<file path="src/rtl/wb_arbiter.sv">
// Round-robin Wishbone B4 arbiter: N_MASTER masters share one slave-side port, grant held per CYC.
// Optional watchdog: define WB_ARB_TIMEOUT_EN to enable the stalled-slave timeout and timeout_flag.
module wb_arbiter #(
  parameter int N_MASTER = 2,
  parameter int ADDR_W   = 32,
  parameter int DATA_W   = 32,
  parameter int TIMEOUT  = 255
) (
  input  logic                       clk,
  input  logic                       rst,
  input  logic [N_MASTER-1:0]        m_cyc,
  input  logic [N_MASTER-1:0]        m_stb,
  input  logic [N_MASTER-1:0]        m_we,
  input  logic [N_MASTER*ADDR_W-1:0] m_adr,
  input  logic [N_MASTER*DATA_W-1:0] m_dat_o,
  output logic [N_MASTER-1:0]        m_ack,
  output logic [DATA_W-1:0]          m_dat_i,
  output logic                       s_cyc,
  output logic                       s_stb,
  output logic                       s_we,
  output logic [ADDR_W-1:0]          s_adr,
  output logic [DATA_W-1:0]          s_dat_o,
  input  logic [DATA_W-1:0]          s_dat_i,
  input  logic                       s_ack,
  output logic [N_MASTER-1:0]        grant,
  output logic                       timeout_flag,
  output logic                       dbg_state
);

  // Handshake: a master owns the bus from its grant until it drops CYC; each
  // beat completes when STB is high and ACK returns in the same cycle.

  localparam int OW = (N_MASTER > 1) ? $clog2(N_MASTER) : 1;

  if (N_MASTER < 1 || N_MASTER > 8) begin : g_bad_n
    $error("wb_arbiter: N_MASTER must be 1..8");
  end
  if (TIMEOUT < 1 || TIMEOUT > 65535) begin : g_bad_timeout
    $error("wb_arbiter: TIMEOUT must be 1..65535");
  end

  typedef enum logic {IDLE = 1'b0, BUSY = 1'b1} state_t;

  state_t                state;
  logic [OW-1:0]         owner;
  logic [OW-1:0]         last;
  logic [OW-1:0]         next_owner;
  logic [OW-1:0]         cand;
  logic [N_MASTER-1:0]   next_grant;
  logic                  found;
  logic                  to_fire;

  assign dbg_state = state;

  // Scan from the slot after the previous owner so every requester gets a turn.
  always_comb begin
    found      = 1'b0;
    next_owner = '0;
    cand       = '0;
    for (int k = 1; k <= N_MASTER; k++) begin
      cand = OW'((int'(last) + k) % N_MASTER);
      if (!found && m_cyc[cand]) begin
        found      = 1'b1;
        next_owner = cand;
      end
    end
    next_grant             = '0;
    next_grant[next_owner] = 1'b1;
  end

  always_ff @(posedge clk or negedge rst) begin
    if (!rst) begin
      state <= IDLE;
      owner <= '0;
      last  <= OW'(N_MASTER - 1);
      grant <= '0;
    end else begin
      case (state)
        IDLE: begin
          if (found) begin
            owner <= next_owner;
            grant <= next_grant;
            state <= BUSY;
          end
        end
        BUSY: begin
          if (!m_cyc[owner]) begin
            last  <= owner;
            grant <= '0;
            state <= IDLE;
          end
        end
        default: begin
          state <= IDLE;
          grant <= '0;
        end
      endcase
    end
  end

`ifdef WB_ARB_TIMEOUT_EN
  localparam int CW = $clog2(TIMEOUT + 1);

  logic [CW-1:0] to_cnt;

  assign to_fire = (state == BUSY) && (to_cnt == CW'(TIMEOUT));

  // The count restarts after a forced ACK so a still-stalled slave trips again.
  always_ff @(posedge clk or negedge rst) begin
    if (!rst) begin
      to_cnt       <= '0;
      timeout_flag <= 1'b0;
    end else begin
      if (state == IDLE || s_ack || to_fire) begin
        to_cnt <= '0;
      end else if (m_stb[owner]) begin
        to_cnt <= to_cnt + CW'(1);
      end
      if (to_fire) begin
        timeout_flag <= 1'b1;
      end
    end
  end
`else
  assign to_fire      = 1'b0;
  assign timeout_flag = 1'b0;
`endif

  always_comb begin
    s_cyc   = 1'b0;
    s_stb   = 1'b0;
    s_we    = 1'b0;
    s_adr   = '0;
    s_dat_o = '0;
    m_ack   = '0;
    m_dat_i = '0;
    if (state == BUSY) begin
      s_cyc        = m_cyc[owner];
      s_stb        = m_stb[owner] & ~to_fire;
      s_we         = m_we[owner];
      s_adr        = m_adr[int'(owner)*ADDR_W +: ADDR_W];
      s_dat_o      = m_dat_o[int'(owner)*DATA_W +: DATA_W];
      m_ack[owner] = s_ack | to_fire;
      m_dat_i      = to_fire ? '0 : s_dat_i;
    end
  end

endmodule

</file>
<file path="config.mk">
export PLATFORM = ihp-sg13g2
export DESIGN_NAME = wb_arbiter
export DESIGN_NICKNAME = d
export VERILOG_FILES = /design/src/rtl/wb_arbiter.sv
export SDC_FILE = /design/constraint.sdc
export NUM_CORES = 1
export LEC_CHECK = 0
export BUFFER_PORTS_ARGS = -buffer_cell sg13g2_buf_2
export CAP_MARGIN = 25
export CORE_AREA = 20 20 115 118
export DETAILED_ROUTE_END_ITERATION = 6
export DIE_AREA = 0 0 135 138
export PLACE_DENSITY_LB_ADDON = 0.3
export RECOVER_POWER = 100
export SETUP_SLACK_MARGIN = 0.1
export SYNTH_ARGS = -nofsm -noshare
export SYNTH_HDL_FRONTEND = slang
export SYNTH_SLANG_ARGS = --single-unit
</file>
<file path="constraint.sdc">
create_clock -name clk -period 0.8 [get_ports clk]
set_input_delay 0.16 -clock clk [delete_from_list [all_inputs] [get_ports clk]]
set_output_delay 0.16 -clock clk [all_outputs]
set_load 0.02 [all_outputs]
</file>
==> results of run 1 <==
[worst max-delay path: stages (launching register included)]
cell and delay, ns:
dfrbpq_2 0.25, buf_8 0.12, nand2b_1 0.17, a21oi_2 0.16, buf_8 0.11
[through the flow]
stage	total power, mW	setup TNS (ns)
2_1_floorplan	4.12	0
3_3_place_gp	5.75	-1.98
3_5_place_dp	5.87	-3.48
4_1_cts	7.20	-21.47
5_1_grt	9.50	-29.95
6_report	9.19	-25.81
[cell families after synthesis]
family	Yosys count
compound gates	75
buf+inv	34
flops	5
mux	2
other cells	1
simple gates	172
[cell type report]
cell class,count,area (µm²),area share (%)
repair buffers,336,5070,61.9
multi-input cells,249,2770,33.9
flip-flops and latches,5,249,3.04
inverters,6,47.2,0.576
clock buffers,3,43.5,0.532
tie cells,1,7.26,0.0886
clock inverters,1,5.44,0.0665
[routing by layer]
| metal | wire (µm) | track usage, % |
|---|---|---|
| Metal5 | 1 | 0 |
| Metal4 | 1960 | 1.06 |
| Metal3 | 9240 | 19.0 |
| Metal2 | 11500 | 34.4 |
[power groups by stage]
stage	combinational, mW	sequential, mW	clock (mW)
3_5_place_dp	5.34	0.531	0
3_3_place_gp	5.23	0.525	0
4_1_cts	6.45	0.531	0.211
5_1_grt	8.70	0.569	0.235
6_report	8.41	0.560	0.223
2_1_floorplan	3.59	0.522	0
[flip-flops by register name, indices dropped and copies added, names as in the netlist]
name,count
dbg_state,1
last,1
grant,2
owner,1
[Yosys cell counts]
| cell | n |
|---|---|
| inv_2 | 1 |
| a21o_1 | 1 |
| o21ai_1 | 4 |
| buf_2 | 10 |
| mux2_1 | 1 |
| a21oi_1 | 69 |
| nand2_1 | 66 |
| dfrbpq_1 | 5 |
| buf_4 | 2 |
| nand2b_1 | 67 |
| tielo | 1 |
| buf_8 | 11 |
| and2_1 | 32 |
| nor2_1 | 4 |
| buf_1 | 5 |
| nor3_1 | 1 |
| nor2b_1 | 1 |
| mux2_2 | 1 |
| a22oi_1 | 1 |
| inv_1 | 5 |
| and3_1 | 1 |
[repair_timing]
| action | CTS | global route |
|---|---|---|
| gates resized for setup | 73 | 100 |
| pin swaps | 13 | 39 |
| endpoints found under the setup margin | 106 | 107 |
| setup buffers | 4 | 6 |
[path summary, 6_finish.rpt]
check | slack (ns) | from | cells past startpoint | to
min reg2reg | 0.33 | grant[0] | 1 | grant[0]
max in group asynchronous | 0.48 | rst | 1 | last
max reg2reg | -0.21 | owner | 5 | grant[0]
min | 0.27 | m_cyc[1] | 3 | owner
max | -0.34 | owner | 4 | s_dat_o[10]
min in group asynchronous | 0.30 | rst | 1 | grant[0]
==> metrics, run 1 <==
initial antenna violation count=0; CP startpoint kind=register; Yosys top cell area share=21.9%; Avg WL per Cell=37.8 µm; Final Slew Violations=0; final WL=22.7 mm; DP Wirelength=14.2 mm; switching part of the total=40.5%; Worst VDD drop=18,400 µV; clk_skew=0.00622 ns; final worst path period share=142%; # H-tree levels=1; Worst Max-Slew Pin Slew=0.227 ns; fin crit period=1.14 ns; Post-DP Area=6180 µm²; Vias/cell=5.76; final antenna-violating net count=0; Pleak=203 nW; FMAX=878 MHz; Min Hold Slack=0.265 ns; Ports=274; Placed Cells=587; worst skew pair latency=0.16 ns; Simple-Gate Fraction of Synth Area=50.2%; compound-gate portion of the synthesized area=24.0%; worst min path class=in2reg; Psw=3.72 mW; area delta synth->final=186%; CTS tree=built; CTS Buf Count=3; Final WS setup=-0.339 ns; CTS clock-pin slew for the worst setup and hold paths=0.03 ns; Clk pwr share=2.4%; DRC=0; GPL Wtd Cong=0.647; RSZ-0062 raised after global routing=true; Data required, critical path=0.64 ns; Die Wd=135 µm; Int Power=5.47 mW; Ant. Diodes=0; commonest non-fill, non-tap cell in the layout=buf_2; Cell variety after synth=21; Well Taps=0; Die Area=18,600 µm²; DR pass1 iterations=5; global-route wire length before repair=26.3 mm; Synth Area per Inst=9.91 µm²; Final Setup Violations=105; Comb pwr share=91.5%; number of global-route vias before repair=3,066; Die H=138 µm; First DRT Iteration DRCs=302; detailed-route via count=3,461; largest net degree at the start of global routing=9; overall overflow remaining after global route=0; final core utilization=91.7%; CTS Buffer Depth=2; Crit Path Category=reg2out; Synth Instances=289; hold_buf cts=0; Seq pwr share=6.1%; Synthesized Nets=458; initial core utilization=32.0%; Yosys top cell by area=a21oi_1; post-synthesis share of cell area spent on xor and xnor gates=0%; violated checks=setup timing; crit path capture type=output port; Total GRT Usage=13.2%; Seq cells post-synth=5; pwr dens=1120 nW/µm²; Slew headroom=90.9%; post-synthesis sequential area ratio=8.56%; Yosys warnings=1; Worst Path Max Fanout=7; max-fanout violation count=0; pre-CTS WS=-0.0969 ns; Core Area=8940 µm²; Max-Cap Viols=0; non-filler cells, final=601; Post-Synthesis Cell Area=2860 µm²; root buf cell=buf_4; clock sink count=5; Site Rows=25; final hold vios=0; Layout fillers=190; input/output buffers=272; largest family of logic cells by synthesized area=simple AND/OR/NAND/NOR gates; share of layout cells above drive strength 1=79.5%; final instance area=8190 µm²; mux share of post-synthesis cell area=1.33%; nets=771; most frequent cells in the layout=buf_2 (192), buf_8 (114), a21oi_2 (68); top cells by area, synth=a21oi_1 (22%), nand2b_1 (21%), nand2_1 (17%); outcome=finished, violations left; data arrival time of the critical path=0.98 ns
Power figures use the tool's default switching activity.
==> run 2, diff against run 1 <==
--- a/config.mk
+++ b/config.mk
@@ -7,9 +7,9 @@
 export LEC_CHECK = 0
 export BUFFER_PORTS_ARGS = -buffer_cell sg13g2_buf_2
 export CAP_MARGIN = 25
-export CORE_AREA = 20 20 115 118
+export CORE_AREA = 20 20 110 122
 export DETAILED_ROUTE_END_ITERATION = 6
-export DIE_AREA = 0 0 135 138
+export DIE_AREA = 0 0 130 142
 export PLACE_DENSITY_LB_ADDON = 0.3
 export RECOVER_POWER = 100
 export SETUP_SLACK_MARGIN = 0.1
==> run 2 against run 1 <==
Maximum frequency decreased by 7.6%. Global-route usage increased by 1.4 points. Critical endpoint is now s_dat_o[17]. Largest cell class unchanged. The flow still finishes with violations (setup timing). Core utilization increased by 6.9 points. Total power increased by 14%. Worst hold slack improved by 0.0020 ns.
==> metrics, run 2 (same netlist as run 1, synthesis figures left out) <==
clock sink count=5; Site Rows=26; Int Power=6.29 mW; CTS tree=built; max reg flops=2; Core Area=8820 µm²; Die Wd=130 µm; initial antenna violation count=0; Worst Max-Slew Pin Slew=0.173 ns; largest net degree at the start of global routing=9; area delta synth->final=204%; worst hold start=m_cyc[1]; pwr dens=1200 nW/µm²; Seq pwr share=5.2%; FF-to-FF setup slack=-0.27 ns; Ports=274; DRT Metal2 WL=12.5 mm; worst min path class=in2reg; worst r2r src=owner; CP startpoint kind=register; Avg WL per Cell=43.1 µm; worst skew pair latency=0.17 ns; Hold Path End=owner; overall overflow remaining after global route=0; GPL Wtd Cong=0.662; Ant. Diodes=0; FMAX=812 MHz; violated checks=setup timing; register area=249 µm²; input/output buffers=272; CTS Buffer Depth=2; Die H=142 µm; Crit Path Category=reg2out; Final Slew Violations=0; # H-tree levels=1; Psw=4.15 mW; detailed-route via count=3,941; most frequent cells in the layout=buf_2 (190), buf_8 (110), a21oi_2 (69); commonest non-fill, non-tap cell in the layout=buf_2; initial core utilization=32.5%; Clk pwr share=2.3%; Well Taps=0; CTS clock-pin slew for the worst setup and hold paths=0.04 ns; Worst Reg-to-Reg Cells=7; root buf cell=buf_4; Tot Pwr=10.4 mW; fin crit period=1.23 ns; final hold vios=0; DP Wirelength=14.1 mm; Data required, critical path=0.64 ns; max-fanout violation count=0; crit path capture type=output port; clk_skew=0.00213 ns; Slew headroom=93.1%; DR pass1 iterations=5; outcome=finished, violations left; Layout fillers=48; number of global-route vias before repair=3,160; Worst Path Max Fanout=8; Reg-to-Reg End=grant[1]; Multi-input gate area=2790 µm²; Pleak=198 nW; final worst path period share=154%; Final Setup Violations=107; RSZ-0062 raised after global routing=true; First DRT Iteration DRCs=529; final core utilization=98.6%; final WL=26.3 mm; final antenna-violating net count=0; CTS Buf Count=3; Total GRT Usage=14.6%; Worst VDD drop=17,400 µV; data arrival time of the critical path=1.07 ns; global-route wire length before repair=28.1 mm; Top reg by flops=grant; share of layout cells above drive strength 1=80.2%; hold depth=3; nets=781; Metal3 Routed Length=9.86 mm; Max-Cap Viols=0; hold_buf cts=0; DRC=0; Final WS setup=-0.432 ns; Die Area=18,500 µm²; Vias/cell=6.45; switching part of the total=39.7%; routed wl Metal4=3.94 mm; Comb pwr share=92.5%
[run 2: cell types whose count changed in the layout (fill, tap and decap cells not counted), sizes merged]
cell,delta
buf,+10
[run 2: worst max-delay path by stage]
stage	startpoint	to	slack, ns	depth (start not counted)
after floorplan	dbg_state	s_adr[12]	0.06	5
after global placement	owner	s_adr[17]	-0.09	6
after detailed placement	owner	s_dat_o[25]	-0.12	6
after CTS	owner	s_adr[1]	-0.28	6
after global routing	owner	s_dat_o[17]	-0.48	6
final	owner	s_dat_o[17]	-0.43	6
[run 2: routing by layer]
layer	track usage (%)	vias to the layer above	share of wire, %
Metal5	0	-	0.14
Metal1	-	1567	-
Metal3	19.9	398	37
Metal2	40.2	1970	47
Metal4	1.83	6	15
[run 2: through the flow]
stage | hold slack, ns | setup slack (ns) | setup TNS, ns | area (µm²) | cells
final | 0.267 | -0.432 | -27.56 | 8700 | 611
after detailed placement | 0.303 | -0.122 | -4.71 | 6120 | 586
after floorplan | 0.257 | 0.0567 | 0 | 3560 | 289
after CTS | 0.211 | -0.284 | -21.20 | 7810 | 598
after global placement | 0.288 | -0.0884 | -3.88 | 6120 | 586
after global routing | 0.256 | -0.476 | -30.28 | 8700 | 611
[run 2: worst max-delay path, stage by stage, from the launching register on]
cell	delay, ns
dfrbpq_2	0.23
buf_4	0.12
buf_8	0.08
buf_4	0.12
nand2_1	0.13
a21oi_2	0.11
buf_2	0.12
[run 2: layout make-up]
cell class | count | area share, %
Clock buffer | 3 | 0.501
Clock inverter | 1 | 0.0626
Multi-Input combinational cell | 249 | 32.1
Inverter | 6 | 0.542
Timing Repair Buffer | 346 | 63.9
Tie cell | 1 | 0.0834
Sequential cell | 5 | 2.86
[run 2: timing repair]
item                                    4_1_cts  5_1_grt
endpoints found under the setup margin      107      107
pin swaps                                    35       39
gates resized for setup                     138       74
setup buffers                                 8       13
[run 2: power by group through the flow]
stage                     clock network [mW]  logic [mW]  registers, mW
after floorplan                            0        3.59          0.522
after global placement                     0        5.19          0.523
final                                  0.242        9.66          0.540
after CTS                              0.214        7.53          0.527
after detailed placement                   0        5.30          0.527
after global routing                   0.252        9.89          0.540
==> run 3, diff against run 2 <==
--- a/config.mk
+++ b/config.mk
@@ -5,11 +5,12 @@
 export SDC_FILE = /design/constraint.sdc
 export NUM_CORES = 1
 export LEC_CHECK = 0
+export ABC_AREA = 1
 export BUFFER_PORTS_ARGS = -buffer_cell sg13g2_buf_2
 export CAP_MARGIN = 25
-export CORE_AREA = 20 20 110 122
+export CORE_AREA = 20 20 110 121
 export DETAILED_ROUTE_END_ITERATION = 6
-export DIE_AREA = 0 0 130 142
+export DIE_AREA = 0 0 130 141
 export PLACE_DENSITY_LB_ADDON = 0.3
 export RECOVER_POWER = 100
 export SETUP_SLACK_MARGIN = 0.1
==> run 3 against run 2 <==
The flow still finishes with violations (setup timing). Clock skew increased by 0.0033 ns. Die area shrank 0.70%. Non-clock buffer count rose by 8. Register-to-register slack improved by 0.14 ns. Wire length is 14% lower. Clock power is 9.1% lower.
==> metrics, run 3 <==
outcome=finished, violations left; violated checks=setup timing; DR pass1 iterations=4; clock sink count=5; Ant. Diodes=0; Critical path origin=dbg_state; area delta synth->final=195%; Top reg by flops=grant; Placed Cells=621; final core utilization=91.4%; most frequent cell after synthesis=inv_1; largest family of logic cells by synthesized area=compound AO/OA/AOI/OAI gates; nets=822; Simple-Gate Fraction of Synth Area=13.9%; Ports=274; Synth Instances=321; top cells by area, synth=o21ai_1 (23%), a21oi_1 (22%), inv_1 (20%); Worst Path Max Fanout=8; CTS Buf Count=3; Crit Path Category=reg2out; FMAX=866 MHz; input/output buffers=272; Seq cells post-synth=5; overall overflow remaining after global route=0; Post-DP Area=6030 µm²; pre-CTS WS=-0.215 ns; post-synthesis share of cell area spent on xor and xnor gates=0%; CTS Buffer Depth=2; worst skew pair latency=0.16 ns; worst hold start=m_cyc[1]; Yosys top cell by area=o21ai_1; Site Rows=26; final worst path period share=144%; CP peak stage delay=0.24 ns; Data required, critical path=0.64 ns; Yosys warnings=1; slowest stage cell, crit path=dfrbpq_2; max reg flops=2; hold_buf cts=0; Final WS setup=-0.355 ns; share of layout cells above drive strength 1=68.9%; GPL Wtd Cong=0.659; RSZ-0062 raised after global routing=true; Yosys top cell area share=22.6%; Die Wd=130 µm; fin crit period=1.15 ns; CTS tree=built; Cell variety after synth=16; global-route wire length before repair=26.5 mm; final instance area=8060 µm²; crit path capture type=output port; mux share of post-synthesis cell area=0%; final WL=22.6 mm; most frequent cells in the layout=buf_2 (222), buf_8 (86), inv_1 (74); Pleak=190 nW; non-filler cells, final=652; Slew headroom=91.7%; data arrival time of the critical path=0.99 ns; compound-gate portion of the synthesized area=44.9%; pwr dens=1410 nW/µm²; Die H=141 µm; Well Taps=0; initial antenna violation count=0; crit-path most repeated cell=buf_2; Avg WL per Cell=34.7 µm; clk_skew=0.00544 ns; CTS clock-pin slew for the worst setup and hold paths=0.03 ns; Worst Max-Slew Pin Slew=0.208 ns; CP startpoint kind=register; crit-path cells=buf_2 -> buf_8 -> buf_1 -> nand2_1 -> inv_1 -> buf_2; largest net degree at the start of global routing=9; initial core utilization=30.9%; Core Area=8820 µm²; commonest non-fill, non-tap cell in the layout=buf_2; max-fanout violation count=0; DP Wirelength=13.9 mm; root buf cell=buf_4; Min Hold Slack=0.233 ns; First DRT Iteration DRCs=474; number of global-route vias before repair=3,260; Worst VDD drop=11,100 µV; Max-Cap Viols=0; final antenna-violating net count=0; DRC=0; final hold vios=0; Synthesized Nets=490; post-synthesis sequential area ratio=8.98%; Vias/cell=5.75; Total GRT Usage=13.5%; Synth Area per Inst=8.50 µm²; Die Area=18,300 µm²; top post-synthesis cells by count=inv_1 (102), o21ai_1 (68), a21oi_1 (67); ys flop type=dfrbpq_1; # H-tree levels=1; Final Slew Violations=0; detailed-route via count=3,751; worst min path class=in2reg; Post-Synthesis Cell Area=2730 µm²; worst r2r src=owner; Final Setup Violations=106
[run 3: changes by cell type after synthesis, sizes merged, moves of 27 or more]
cell	delta
and2	-32
nand2b	-67
inv	+97
nand2	-27
o21ai	+64
[run 3: layer usage]
layer / track usage, % / vias to the layer above / wire, µm
Metal5: 0 / - / 16
Metal4: 0.821 / 3 / 2270
Metal3: 18.9 / 311 / 8860
Metal2: 37.1 / 1781 / 11500
Metal1: - / 1656 / -
[run 3: what timing repair did]
action	in CTS	in global routing
pin swaps	21	11
endpoints found under the setup margin	107	107
endpoints found under the hold margin	0	0
setup buffers	21	6
resized for setup	103	56
[run 3: logic make-up (layout without fill, tap and decap cells)]
| family | count (synthesis) | count (layout) |
|---|---|---|
| AOI/OAI and AO/OA | 135 | 135 |
| buffers and inverters | 130 | 461 |
| DFF | 5 | 5 |
| other | 1 | 1 |
| and+or+nand+nor | 50 | 50 |
[run 3: final timing paths]
path	end	slack, ns	depth (start not counted)
setup reg to reg	dbg_state	-0.13	7
hold reg to reg	last	0.29	2
hold / removal	dbg_state	0.23	3
max in group asynchronous	grant[0]	0.49	1
min in group asynchronous	dbg_state	0.28	1
setup / recovery	m_dat_i[18]	-0.35	6
[run 3: where the power goes]
part           switching [mW]  internal [mW]
Clock                  0.0797          0.140
Sequential             0.0940          0.499
Combinational            4.76           5.81
[run 3: final cells by class]
cell class	instances	area (µm²)
inverter	103	626
clock inverter	1	5.44
multi-input combinational	185	2030
timing repair buffer	354	5100
clock buffer	3	43.5
fill	223	762
tie	1	7.26
sequential	5	249
[run 3: critical path: cells and delay by family (launching register included)]
kind,cells,cell delay (ns)
AND/OR/NAND/NOR,1,0.11
buffers and inverters,5,0.49
flip-flops,1,0.24
[run 3: stage by stage]
| step | total power, mW | TNS (ns) |
|---|---|---|
| 2_1_floorplan | 4.54 | 0 |
| 3_3_place_gp | 6.65 | -5.17 |
| 3_5_place_dp | 6.81 | -8.25 |
| 4_1_cts | 9.68 | -23.16 |
| 5_1_grt | 11.8 | -30.40 |
| 6_report | 11.4 | -26.35 |
